<file path="src/rtl/twoof5_pkg.sv">
// twoof5_pkg
// Shared definitions for the serial 2-of-5 receiver:
//   - the ten 7-4-2-1-0 codewords (bit4..bit0 = weights 7,4,2,1,0)
//   - the digit reported on a code error
//   - the receiver FSM state enumeration
package twoof5_pkg;

  typedef enum logic {
    ST_IDLE  = 1'b0,
    ST_SHIFT = 1'b1
  } state_t;

  localparam logic [3:0] BCD_ERR = 4'hF;

  // Digit 0 has no weight sum of 0 in 7-4-2-1-0, so it takes 7+4 = 11000.
  localparam logic [4:0] CODE_0 = 5'b11000;
  localparam logic [4:0] CODE_1 = 5'b00011;
  localparam logic [4:0] CODE_2 = 5'b00101;
  localparam logic [4:0] CODE_3 = 5'b00110;
  localparam logic [4:0] CODE_4 = 5'b01001;
  localparam logic [4:0] CODE_5 = 5'b01010;
  localparam logic [4:0] CODE_6 = 5'b01100;
  localparam logic [4:0] CODE_7 = 5'b10001;
  localparam logic [4:0] CODE_8 = 5'b10010;
  localparam logic [4:0] CODE_9 = 5'b10100;

endpackage

</file>
<file path="src/rtl/twoof5_decode.sv">
// twoof5_decode
// Combinational 2-of-5 (7-4-2-1-0) to BCD decoder.
// Ports:
//   code  in  [4:0]  codeword, bit4 = weight 7
//   digit out [3:0]  decoded digit, BCD_ERR when code is not one of the ten
//   err   out        1 when code is not one of the ten codewords
module twoof5_decode
  import twoof5_pkg::*;
(
  input  logic [4:0] code,
  output logic [3:0] digit,
  output logic       err
);

  always_comb begin
    digit = BCD_ERR;
    err   = 1'b1;
    case (code)
      CODE_0: begin digit = 4'd0; err = 1'b0; end
      CODE_1: begin digit = 4'd1; err = 1'b0; end
      CODE_2: begin digit = 4'd2; err = 1'b0; end
      CODE_3: begin digit = 4'd3; err = 1'b0; end
      CODE_4: begin digit = 4'd4; err = 1'b0; end
      CODE_5: begin digit = 4'd5; err = 1'b0; end
      CODE_6: begin digit = 4'd6; err = 1'b0; end
      CODE_7: begin digit = 4'd7; err = 1'b0; end
      CODE_8: begin digit = 4'd8; err = 1'b0; end
      CODE_9: begin digit = 4'd9; err = 1'b0; end
      default: begin digit = BCD_ERR; err = 1'b1; end
    endcase
  end

endmodule

</file>
<file path="src/rtl/twoof5_serial_rx.sv">
// twoof5_serial_rx
// Serial 2-of-5 receiver: collects 5-bit codewords MSB first and reports the
// decoded BCD digit one cycle after the last bit.
// Ports:
//   clk        in               clock, rising edge
//   rst_n      in               asynchronous active-low reset
//   sin_valid  in               sin_data/sof qualify this cycle
//   sin_data   in               serial codeword bit, weight-7 bit first
//   sof        in               first bit of a codeword (with sin_valid)
//   clr_cnt    in               synchronous clear of err_cnt (beats an error)
//   bcd_out    out [3:0]        decoded digit, 4'hF on error; held between pulses
//   bcd_valid  out              one-cycle pulse per completed or aborted frame
//   code_err   out              one-cycle pulse with bcd_valid on error/abort
//   err_cnt    out [ERR_CNT_W]  saturating count of code_err pulses
//   dbg_state  out              current FSM state
//
// Input qualification: the input side has no back-pressure. A bit is consumed
// on every rising edge where sin_valid=1; sof is only looked at in such cycles.
// sin_valid=0 cycles hold all state, so gaps of any length are allowed.
// Outputs are push-only: bcd_valid is a single-cycle pulse with no ready.
module twoof5_serial_rx
  import twoof5_pkg::*;
#(
  parameter int ERR_CNT_W = 8
) (
  input  logic                 clk,
  input  logic                 rst_n,
  input  logic                 sin_valid,
  input  logic                 sin_data,
  input  logic                 sof,
  input  logic                 clr_cnt,
  output logic [3:0]           bcd_out,
  output logic                 bcd_valid,
  output logic                 code_err,
  output logic [ERR_CNT_W-1:0] err_cnt,
  output state_t               dbg_state
);

  localparam logic [ERR_CNT_W-1:0] CNT_ONE = {{(ERR_CNT_W-1){1'b0}}, 1'b1};

  state_t               state_q, state_d;
  logic [2:0]           cnt_q, cnt_d;
  logic [4:0]           sr_q, sr_d;
  logic [3:0]           bcd_out_q, bcd_out_d;
  logic                 bcd_valid_q, bcd_valid_d;
  logic                 code_err_q, code_err_d;
  logic [ERR_CNT_W-1:0] err_cnt_q, err_cnt_d;

  // Word as it will look once the current bit is shifted in; decoding this
  // directly lets the result be registered on the edge of the 5th bit.
  logic [4:0] word_next;
  logic [3:0] dec_digit;
  logic       dec_err;

  assign word_next = {sr_q[3:0], sin_data};

  twoof5_decode u_decode (
    .code  (word_next),
    .digit (dec_digit),
    .err   (dec_err)
  );

  always_comb begin
    state_d     = state_q;
    cnt_d       = cnt_q;
    sr_d        = sr_q;
    bcd_out_d   = bcd_out_q;
    bcd_valid_d = 1'b0;
    code_err_d  = 1'b0;

    case (state_q)
      ST_IDLE: begin
        // Bits without sof are not part of any frame and are dropped.
        if (sin_valid && sof) begin
          sr_d    = {4'b0000, sin_data};
          cnt_d   = 3'd1;
          state_d = ST_SHIFT;
        end
      end
      ST_SHIFT: begin
        if (sin_valid) begin
          if (sof) begin
            // Abort: flag the partial frame, start a new one with this bit.
            bcd_valid_d = 1'b1;
            code_err_d  = 1'b1;
            bcd_out_d   = BCD_ERR;
            sr_d        = {4'b0000, sin_data};
            cnt_d       = 3'd1;
          end else begin
            sr_d  = word_next;
            cnt_d = cnt_q + 3'd1;
            if (cnt_q == 3'd4) begin
              state_d     = ST_IDLE;
              bcd_valid_d = 1'b1;
              bcd_out_d   = dec_digit;
              code_err_d  = dec_err;
            end
          end
        end
      end
      default: begin
        state_d = ST_IDLE;
        cnt_d   = 3'd0;
      end
    endcase

    // Counts the visible code_err pulse; clr_cnt wins when both are present.
    err_cnt_d = err_cnt_q;
    if (clr_cnt) begin
      err_cnt_d = '0;
    end else if (code_err_q && (err_cnt_q != {ERR_CNT_W{1'b1}})) begin
      err_cnt_d = err_cnt_q + CNT_ONE;
    end
  end

  always_ff @(posedge clk or negedge rst_n) begin
    if (!rst_n) begin
      state_q     <= ST_IDLE;
      cnt_q       <= 3'd0;
      sr_q        <= 5'd0;
      bcd_out_q   <= 4'h0;
      bcd_valid_q <= 1'b0;
      code_err_q  <= 1'b0;
      err_cnt_q   <= '0;
    end else begin
      state_q     <= state_d;
      cnt_q       <= cnt_d;
      sr_q        <= sr_d;
      bcd_out_q   <= bcd_out_d;
      bcd_valid_q <= bcd_valid_d;
      code_err_q  <= code_err_d;
      err_cnt_q   <= err_cnt_d;
    end
  end

  assign bcd_out   = bcd_out_q;
  assign bcd_valid = bcd_valid_q;
  assign code_err  = code_err_q;
  assign err_cnt   = err_cnt_q;
  assign dbg_state = state_q;

endmodule

</file>
<file path="config.mk">
export PLATFORM = asap7
export DESIGN_NAME = twoof5_serial_rx
export DESIGN_NICKNAME = d
export VERILOG_FILES = /design/src/rtl/twoof5_pkg.sv /design/src/rtl/twoof5_decode.sv /design/src/rtl/twoof5_serial_rx.sv
export SDC_FILE = /design/constraint.sdc
export NUM_CORES = 1
export LEC_CHECK = 0
export BUFFER_PORTS_ARGS = -buffer_cell BUFx2_ASAP7_75t_R
export CAP_MARGIN = 15
export CORE_MARGIN = 1.2
export CORE_UTILIZATION = 45
export CORNER = TC
export CTS_CLUSTER_SIZE = 12
export DETAILED_ROUTE_END_ITERATION = 8
export GPL_TIMING_DRIVEN = 0
export PLACE_DENSITY_LB_ADDON = 0.05
export SLEW_MARGIN = 10
export SYNTH_ARGS = -nofsm -noshare
export SYNTH_HDL_FRONTEND = slang
export SYNTH_SLANG_ARGS = --single-unit
</file>
<file path="constraint.sdc">
# times in ps, capacitances in fF
create_clock -name clk -period 490 [get_ports clk]
set_input_delay 98 -clock clk [delete_from_list [all_inputs] [get_ports clk]]
set_output_delay 98 -clock clk [all_outputs]
set_load 10 [all_outputs]
</file>
# Word level (Yosys, flattened, before mapping)
# Memory sizes are Yosys's and may differ from the RTL's.
# Index checks and enable logic that the tools add are counted.
# Widths: inputs -> output; s select.
[totals] register_bits=22 mem_bits_ro=160 inputBits=6 out_inout_bits=15 word_cells=46 n_memories=1
[memory_table] name="(name not given)" words=32 word_bits=5 read_ports=1 rd_ports_with_merged_regs=0 wr=0 line_no="twoof5_decode.sv:18" rtl="case (code)"
[classes] add_sub_neg=2 n_eq_ne=4 muxes=25 bitwise_logic=1 n_reduce_logical=6
[ops] op="$mux 4" count=5
[ops] op="$mux 8" count=2
[ops] op="$mux 1" count=12
[ops] op="$mux 3" count=3
[ops] op="$add 8x1->8 const B" count=1
[ops] op="$ne 8x8->1 const B" count=1
[ops] op="$pmux 4 s2" count=1
[ops] op="$pmux 3 s2" count=1
[ops] op="$ne 2x2->1 const B" count=2
[ops] op="$reduce_bool 2->1" count=2
[ops] op="$add 3x1->3 const B" count=1
[ops] op="$eq 3x3->1 const B" count=1
[ops] op="$reduce_and 3->1" count=1
[ops] op="$logic_and 1x1->1" count=2
[ops] op="$pmux 1 s2" count=1
[ops] op="$reduce_and 2->1" count=1
[ops] op="$not 1->1" count=1

# Depth between registers and ports, before layout
# Gate-level depths: netlist (run 1).
[logic_depth] word_depth=5 depth_mapped=6 mapped_depth_nobuf=6

# Cells and area by module
# Synthesis (run 1) repeated with hierarchy kept, for this count alone.
[hier_totals] hier_cells=155 area_unflattened_um2=20.689
[modules_own_cells] module="twoof5_serial_rx" instances=1 cells_each=111 area_each_um2=15.805
[modules_own_cells] module="twoof5_decode" instances=1 cells_each=44 area_each_um2=4.884

# Worst setup path before layout (run 1)
# OpenSTA, ideal clock, no wires.
[synth_timing] path_type="input -> register" start="input sin_data" end="register bcd_out_q[0], in the netlist bcd_out[0]" setup_ps=26.0 t_arrival_ps=240.4 setup_slack_ps=223.6 cell_stages=6 path_buffers=1 cell_sequence="BUFx2 > XOR2x2 > NOR2x1 > OA21x2 > OA211x2 > AOI21x1"
[synth_via] elab_chain_len=3
[synth_rtl] item="start, declared" line_no="twoof5_serial_rx.sv:29" rtl="input logic sin_data,"
[synth_rtl] item="$mem_v2 32x5"
[synth_rtl] item="$mux 4" line_no="twoof5_serial_rx.sv:92" rtl="if (cnt_q == 3'd4) begin"
[synth_rtl] item="$mux 4" line_no="twoof5_serial_rx.sv:82" rtl="if (sof) begin"
[synth_rtl] item="end signal, assigned" line_no="twoof5_serial_rx.sv:129" rtl="bcd_out_q <= bcd_out_d;"
[synth_rtl] item="end, declared" line_no="twoof5_serial_rx.sv:44" rtl="logic [3:0] bcd_out_q, bcd_out_d;"
# Every way passes these cells. The select of a mux whose other input is x is not followed.
# A chain may end at the register's enable or synchronous reset.

# Final worst setup path (run 1)
[layout_timing] start="register state_q, in the netlist dbg_state" end="output dbg_state"
[layout_lines] item="start, declared" line_no="twoof5_serial_rx.sv:41" rtl="state_t state_q, state_d;"
[layout_lines] item="start signal, assigned" line_no="twoof5_serial_rx.sv:126" rtl="state_q <= state_d;"
[layout_lines] item="end, declared" line_no="twoof5_serial_rx.sv:36" rtl="output state_t dbg_state"
# No word-level cell between the ends.

==> flow_summary.yaml, run 1 <==
detailed_routing:
  wl_per_cell_um: 1.34
  totalWireLength_um: 312
  avgViaCountPerCell: 5.67
  firstDrtPassIters: 3
  antenna_left: 0
  wl_m4_um: 22
  m3RoutedLength_um: 150
  num_vias: 1315
  m2Wirelength_um: 131
  drc_errors: 0
  drtIter0Drc: 27
grt:
  grt_max_degree: 23
  grt_pass1_vias: 1241
  track_usage_pct: 5.27
  grt_pass1_wl_um: 540
  grt_overflow: 0
layout:
  area_growth_syn_to_layout_pct: 20.9
  drive_above_1_share_pct: 28.0
  layout_common_cells: "29 x INVx1, 26 x BUFx2, 22 x DFFASRHQNx1, 22 x TIEHIx1"
  postLayoutCoreUtil_pct: 57.6
  layout_commonest_cell: "INVx1"
  nets: 193
  diodes: 0
clocking:
  cts_buffer_depth: 2
  cts_tree: "done"
  cts_sinks: 22
  cts-root-buf: "BUFx2"
  cts-resized-gates: 0
  postCtsHoldBufs: 0
  postCtsSetupBuffers: 0
  htreeDepth: 1
  path_clk_slew_ps: 37
  cts_made_buffers: 3
  clock_latency_ps: 48
setup_path:
  critPathMaxStageDelay_ps: 83
  required_ps: 392
  cp_top_family: "flip-flops"
  crit_path_max_fanout: 5
  end_kind: "output pin"
  crit_slowest_cell: "DFFASRHQNx1"
  worst-path-buf-inv: 2
  cp.arrival_ps: 205
  reg2regPathDepth: 5
  r2r-start: "err_cnt[1]$_DFFE_PN0P_"
  crit_chain: "INVx1 > BUFx2"
  worstReg2RegEnd: "err_cnt[6]$_DFFE_PN0P_"
  cp-start-kind: "register"
  r2r_slack_ps: 233
  crit_start: "dbg_state$_DFF_PN0_"
  crit_type: "register to output pin"
logic_synthesis:
  synth_area_leader_cell: "DFFASRHQNx1"
  yosys-top-cells-area: "DFFASRHQNx1 44%, INVx1 6.7%, AND3x1 4.6%, AO21x1 4.6%, NOR2x1 4.1%"
  ys_types: 30
  yosys_warnings: 1
  netlist_area_um2: 19.0
  syn_area_per_cell_um2: 0.133
  postSynthCellCount: 143
  seq_area_frac_synth_pct: 43.9
  yosysTopAreaCellShare_pct: 43.9
  synth_seq_cells: 22
pwr:
  leakage_nw: 16.5
  peakVddDrop_mv: 1.65
  p_per_area_nw_per_um2: 5720
placed_design:
  port-buffer-count: 18
  post-dp-hpwl_um: 243
  gp_congestion: 0.493
hold_path:
  worstHoldEndpoint: "bcd_out[0]$_DFFE_PN0P_"
  min_path_cells: 1
  min_from: "bcd_out[0]$_DFFE_PN0P_"
  min_path_type: "register to register"
sta:
  tns_ps: 0
  rsz0062_at_grt: "no"
  maxSlewViolCount: 0
  timing_worst_slew_pin_value_ps: 98.2
  fin_skew_ps: 4.63
  max_freq_mhz: 3300
  slew_headroom_pct: 69.3
  finalHoldViolCount: 0
  period_minus_slack_ps: 303
  period_share_pct: 61.9
  finalSetupViolCount: 0
job:
  cap_viol_max_count: 0
status:
  outcome: "complete, no violations"
floorplan:
  fp.dieH_um: 8.90
  ios: 21
  die_w_um: 8.90
  die-area_um2: 79.2
  start_util_pct: 47.6
  core-area_um2: 39.9
  fp-row-count: 23
-- registers in the layout (all words and copies together), names as in the netlist --
| register | cells |
|---|---|
| err_cnt | 8 |
| bcd_out | 4 |
| sr_q | 4 |
| cnt_q | 3 |
| bcd_valid | 1 |
| code_err | 1 |
| dbg_state | 1 |
-- worst reg2reg max path, stage delays in order, from the launching register on --
cell,delay [ps]
DFFASRHQNx1,78
OR4x2,55
OR2x6,31
OR3x1,37
NAND2x1,14
AND3x2,30
-- worst max path at each step --
| stage | end | slack [ps] | cells after the start |
|---|---|---|---|
| 2_1_floorplan | bcd_out[0]$_DFFE_PN0P_ | 224 | 6 |
| 3_3_place_gp | bcd_out[0]$_DFFE_PN0P_ | 218 | 6 |
| 3_5_place_dp | bcd_out[0]$_DFFE_PN0P_ | 216 | 6 |
| 4_1_cts | dbg_state | 185 | 2 |
| 5_1_grt | dbg_state | 176 | 2 |
| 6_report | dbg_state | 187 | 2 |
-- kinds of logic after synthesis --
| family | count (synthesis) | synth area share, % |
|---|---|---|
| other | 1 | 0.230 |
| buffers and inverters | 36 | 9.36 |
| xor gates and xnor gates | 5 | 4.22 |
| AOI/OAI and AO/OA | 32 | 19.6 |
| and+or+nand+nor | 47 | 22.8 |
| DFF | 22 | 43.9 |
-- final cells by class --
cell class,instances,area [um^2]
Buffer,6,0.452
Timing Repair Buffer,18,1.31
Inverter,30,1.33
Tie cell,22,0.962
Clock buffer,4,0.394
Fill cell,212,16.9
Sequential cell,22,8.34
Tap cell,46,1.34
Multi-Input combinational cell,84,8.85
-- metal layers --
| layer | global-route usage [%] | share of wire, % | vias up |
|---|---|---|---|
| M1 | - | - | 532 |
| M2 | 12.1 | 42 | 709 |
| M3 | 10.2 | 48 | 58 |
| M4 | 1.63 | 7.1 | 16 |
| M5 | 1.75 | 2.6 | 0 |
| M6 | 0 | 0 | 0 |
| M7 | 0 | 0 | - |
-- Yosys cell counts, drive strengths merged --
cell / n
AND2: 4
AND3: 11
AND4: 4
AO21: 10
AO22: 1
AOI21: 2
AOI211: 1
AOI22: 2
BUF: 6
DFFASRHQN: 22
INV: 30
NAND2: 6
NOR2: 9
OA21: 5
OA211: 3
OA22: 1
OA31: 1
OAI21: 3
OAI22: 3
OR2: 2
OR3: 8
OR4: 3
TIEHI: 1
XNOR2: 3
XOR2: 2
-- report_power, final --
part           internal [W]  leakage, nW  total (W)  switching, W
Sequential        0.0000466         3.62  0.0000522    0.00000566
Combinational     0.0000193         12.4  0.0000503     0.0000311
Clock             0.0000132        0.443  0.0000290     0.0000158
-- per-stage QoR --
stage | instances | cell area (um^2) | setup WS [ps] | hold slack (ps) | total power [W]
after floorplan | 164 | 19.9 | 224 | 55.2 | 0.0000962
after global placement | 228 | 22.6 | 218 | 57.0 | 0.000103
after detailed placement | 228 | 22.6 | 216 | 58.4 | 0.000104
after CTS | 232 | 23.0 | 185 | 53.2 | 0.000133
after global routing | 232 | 23.0 | 176 | 53.4 | 0.000137
final | 232 | 23.0 | 187 | 55.0 | 0.000132
No activity file was read; power rests on OpenSTA's default activity.
==> run 2, diff against run 1 <==
clock period = 265 ps   (was 490 ps; I/O delays follow)
==> run 2 against run 1 <==
Against the previous run:
- clock skew hardly changed
- clock power is 85% higher
- cell area is 0.38% higher
- via count hardly changed
- flip-flop and latch count stayed put
- first-iteration DRC count is 3.7% higher
- worst setup slack worse by 180 ps
- critical endpoint is now err_cnt[6]$_DFFE_PN0P_
- largest power group is now combinational logic
- highest routed layer unchanged
==> flow_summary.yaml, run 2 (same netlist as run 1, synthesis figures left out) <==
status:
  outcome: "complete, no violations"
job:
  cap_viol_max_count: 0
layout:
  area_growth_syn_to_layout_pct: 21.3
  diodes: 0
  final_cell_count_no_fill: 233
  nets: 194
  drive_above_1_share_pct: 28.3
  layout_commonest_cell: "INVx1"
  layout_common_cells: "29 x INVx1, 26 x BUFx2, 22 x DFFASRHQNx1, 22 x TIEHIx1"
  n_fill_cell: 213
  largest_reg_flops: 8
placed_design:
  gp_congestion: 0.493
  port-buffer-count: 18
  place_inst: 228
  post-dp-hpwl_um: 243
clocking:
  cts_tree: "done"
  cts_made_buffers: 3
  clock_latency_ps: 48
  cts_sinks: 22
  postCtsHoldBufs: 0
  cts-resized-gates: 0
  postCtsSetupBuffers: 0
  path_clk_slew_ps: 37
  cts-root-buf: "BUFx2"
  cts_buffer_depth: 2
  htreeDepth: 1
floorplan:
  die_w_um: 8.90
  fp.dieH_um: 8.90
  ios: 21
  die-area_um2: 79.2
  fp-row-count: 23
  start_util_pct: 47.6
  core-area_um2: 39.9
sta:
  fin_skew_ps: 4.61
  tns_ps: 0
  timing_worst_slew_pin_value_ps: 98.2
  period_share_pct: 97.1
  rsz0062_at_grt: "no"
  finalHoldViolCount: 0
  period_minus_slack_ps: 257
  maxSlewViolCount: 0
  max_freq_mhz: 3890
  slew_headroom_pct: 69.3
  finalSetupViolCount: 0
detailed_routing:
  num_vias: 1316
  drtIter0Drc: 28
  avgViaCountPerCell: 5.65
  drc_errors: 0
  wl_per_cell_um: 1.35
  antenna_left: 0
  firstDrtPassIters: 3
  totalWireLength_um: 315
setup_path:
  r2r-start: "err_cnt[1]$_DFFE_PN0P_"
  crit_type: "register to register"
  required_ps: 301
  crit_start: "err_cnt[1]$_DFFE_PN0P_"
  cp.arrival_ps: 293
  cp-start-kind: "register"
  crit_path_max_fanout: 5
  end_kind: "register"
grt:
  track_usage_pct: 5.27
  grt_max_degree: 23
  grt_overflow: 0
  grt_pass1_wl_um: 540
  grt_pass1_vias: 1241
pwr:
  peakVddDrop_mv: 3.13
  leakage_nw: 16.7
  p_per_area_nw_per_um2: 10600
hold_path:
  min_path_type: "input pin to register"
  min_from: "clr_cnt"
-- run 2: stage by stage --
stage	setup WS, ps	cell area, um^2	hold WS, ps	util, %	power [W]
2_1_floorplan	18.8	19.9	31.8	-	0.000178
3_3_place_gp	12.9	22.6	57.0	56.6	0.000191
3_5_place_dp	11.3	22.6	58.4	56.6	0.000192
4_1_cts	5.12	23.0	8.19	57.6	0.000246
5_1_grt	2.09	23.1	8.39	57.8	0.000256
6_report	7.63	23.1	10.7	57.8	0.000245
-- run 2: worst paths after layout --
kind	slack, ps	end	cells past startpoint
worst min-delay path	11	err_cnt[7]$_DFFE_PN0P_	2
worst min register to register	55	bcd_out[0]$_DFFE_PN0P_	1
max in group asynchronous	227	sr_q[3]$_DFFE_PN0P_	1
worst max register to register	8	err_cnt[6]$_DFFE_PN0P_	5
worst max-delay path	8	err_cnt[6]$_DFFE_PN0P_	5
min in group asynchronous	12	err_cnt[4]$_DFFE_PN0P_	1
-- run 2: per-layer routing --
layer  track usage [%]  vias up  routed length [um]
M1                   -      534                   -
M2                12.1      708                 131
M3                10.2       58                 152
M4                1.63       16                  22
M5                1.75        0                   8
M6                   0        0                   0
M7                   0        -                   0
-- run 2: final cells by class --
type / instances / area [um^2] / area share [%]
inverter: 30 / 1.33 / 5.75
buffer: 6 / 0.452 / 1.96
multi-input combinational: 84 / 8.85 / 38.4
clock buffer: 4 / 0.394 / 1.71
sequential: 22 / 8.34 / 36.2
tie: 22 / 0.962 / 4.17
tap: 46 / 1.34 / 5.82
timing repair buffer: 19 / 1.40 / 6.07
-- run 2: critical path, cell delays in order, from the launching register on --
cell and delay (ps):
DFFASRHQNx1 78, OR4x2 55, OR2x6 31, OR3x1 37, NAND2x1 14, AND3x2 30
-- run 2: where the power goes --
group	total, W	internal [W]	switching (W)
clock network	0.0000536	0.0000244	0.0000292
registers	0.0000956	0.0000861	0.00000950
logic	0.0000958	0.0000368	0.0000589
==> run 3, diff against run 2 <==
--- a/config.mk
+++ b/config.mk
@@ -8,4 +8,5 @@
 export BUFFER_PORTS_ARGS = -buffer_cell BUFx2_ASAP7_75t_R
 export CAP_MARGIN = 15
+export CORE_ASPECT_RATIO = 0.75
 export CORE_MARGIN = 1.2
 export CORE_UTILIZATION = 45
@@ -15,4 +16,5 @@
 export GPL_TIMING_DRIVEN = 0
 export PLACE_DENSITY_LB_ADDON = 0.05
+export SKIP_LAST_GASP = 1
 export SLEW_MARGIN = 10
 export SYNTH_ARGS = -nofsm -noshare
==> constraint.sdc (replaced) <==
# times in ps, capacitances in fF
create_clock -name clk -period 265 [get_ports clk]
set_input_delay 53 -clock clk [delete_from_list [all_inputs] [get_ports clk]]
set_output_delay 53 -clock clk [all_outputs]
set_load 2 [all_outputs]
==> run 3 against run 2 <==
Against the previous run:
- register-to-register slack is essentially flat
- sequential power grew 0.9%
- fmax grew 0.23%
- clock-buffer cell count shrank 1
- global-route usage shrank 0.36 points
- critical path depth is the same
- non-clock buffer count is the same
- largest cell class unchanged
- cell area shrank 1.2%
- sequential share of layout area grew 0.44 points
==> flow_summary.yaml, run 3 (same netlist as run 1, synthesis figures left out) <==
pwr:
  power_frac_clock_pct: 20.1
  seqPwrFrac_pct: 43.8
  p_sw_share_pct: 38.7
  leakage_nw: 16.5
  power.switching_w: 0.0000851
  p_per_area_nw_per_um2: 9660
  peakVddDrop_mv: 2.76
  p_comb_share_pct: 36.1
  p_int_w: 0.000135
  total_power_w: 0.000220
layout:
  diodes: 0
  area_growth_syn_to_layout_pct: 19.9
  largest_reg_flops: 8
  fin_area_um2: 22.8
  nets: 194
  layout_common_cells: "29 x INVx1, 26 x BUFx2, 22 x DFFASRHQNx1, 22 x TIEHIx1"
  postLayoutCoreUtil_pct: 56.6
  layout_commonest_cell: "INVx1"
  drive_above_1_share_pct: 28.3
sta:
  tns_ps: 0
  finalSetupViolCount: 0
  slew_headroom_pct: 69.3
  finalHoldViolCount: 0
  maxSlewViolCount: 0
  rsz0062_at_grt: "no"
  fin_ws_ps: 8.23
  period_share_pct: 96.9
  period_minus_slack_ps: 257
  max_freq_mhz: 3890
  timing_worst_slew_pin_value_ps: 98.2
  fin_skew_ps: 5.19
clocking:
  cts-root-buf: "BUFx2"
  cts_buffer_depth: 2
  clock_latency_ps: 49
  htreeDepth: 1
  cts_sinks: 22
  cts_made_buffers: 3
  cts_tree: "done"
  path_clk_slew_ps: 40
grt:
  grt_overflow: 0
  grt_pass1_wl_um: 524
  grt_max_degree: 23
  grt_pass1_vias: 1215
  track_usage_pct: 4.91
floorplan:
  ios: 21
  fp-row-count: 20
  die_w_um: 9.91
  die-area_um2: 79.5
  core-area_um2: 40.2
  start_util_pct: 47.2
  fp.dieH_um: 8.03
detailed_routing:
  drtIter0Drc: 7
  firstDrtPassIters: 4
  num_vias: 1318
  drc_errors: 0
  totalWireLength_um: 311
  avgViaCountPerCell: 5.81
  antenna_left: 0
  wl_per_cell_um: 1.37
placed_design:
  gp_congestion: 0.566
  post-dp-hpwl_um: 246
  placed_cell_area_um2: 22.4
  preCtsSetupSlack_ps: 12.4
  port-buffer-count: 18
setup_path:
  cp.arrival_ps: 291
  required_ps: 300
  crit_path_max_fanout: 5
  end_kind: "register"
  crit_type: "register to register"
  cp-start-kind: "register"
job:
  cap_viol_max_count: 0
status:
  outcome: "complete, no violations"
hold_path:
  min_path_type: "input pin to register"
[run 3: cell types whose count changed in the layout (fill, tap and decap cells not counted), sizes merged]
cell	previous run	this run
INV	30	31
BUF	29	28
[run 3: final timing paths]
path | endpoint | cells past startpoint | from | slack [ps]
worst max-delay path | err_cnt[6]$_DFFE_PN0P_ | 5 | err_cnt[1]$_DFFE_PN0P_ | 8
worst min-delay path | err_cnt[7]$_DFFE_PN0P_ | 2 | clr_cnt | 8
worst max register to register | err_cnt[6]$_DFFE_PN0P_ | 5 | err_cnt[1]$_DFFE_PN0P_ | 8
worst min register to register | bcd_out[0]$_DFFE_PN0P_ | 1 | bcd_out[0]$_DFFE_PN0P_ | 55
max in group asynchronous | err_cnt[1]$_DFFE_PN0P_ | 1 | rst_n | 227
min in group asynchronous | bcd_out[1]$_DFFE_PN0P_ | 1 | rst_n | 9
[run 3: timing repair]
action	in CTS	in global routing
setup endpoints to repair	0	1
setup buffers	0	1
resized for setup	0	0
hold buffers	0	0
[run 3: cell type report]
cell class | instances | area, um^2
Buffer | 6 | 0.452
Clock buffer | 3 | 0.219
Clock inverter | 1 | 0.0729
Fill cell | 227 | 17.5
Inverter | 30 | 1.33
Multi-Input combinational cell | 84 | 8.85
Sequential cell | 22 | 8.34
Tap cell | 40 | 1.17
Tie cell | 22 | 0.962
Timing Repair Buffer | 19 | 1.40
[run 3: layer usage]
metal | vias to the layer above | global-route usage [%] | routed length (um)
M6 | 0 | 0 | 0
M4 | 15 | 2.02 | 21
M2 | 707 | 12.3 | 143
M5 | 0 | 1.52 | 12
M1 | 534 | - | -
M3 | 62 | 8.39 | 134
M7 | - | 0 | 0
[run 3: critical path, cell delays in order, from the launching register on]
cell and delay (ps):
DFFASRHQNx1 75, OR4x2 54, OR2x6 31, OR3x1 37, NAND2x1 14, AND3x2 29
[run 3: stage by stage]
step                hold slack, ps  std cells
floorplan                     31.8        164
global route                  5.66        227
detailed placement            57.5        222
finish                        7.78        227
CTS                           7.54        226
global placement              57.0        222
[run 3: power groups by stage]
stage / sequential [W] / combinational, W / clock, W
after detailed placement: 0.0000990 / 0.0000797 / 0
after global placement: 0.0000992 / 0.0000787 / 0
final: 0.0000965 / 0.0000795 / 0.0000442
after global routing: 0.0000975 / 0.0000847 / 0.0000480
after floorplan: 0.0000980 / 0.0000665 / 0
after CTS: 0.0000965 / 0.0000796 / 0.0000458
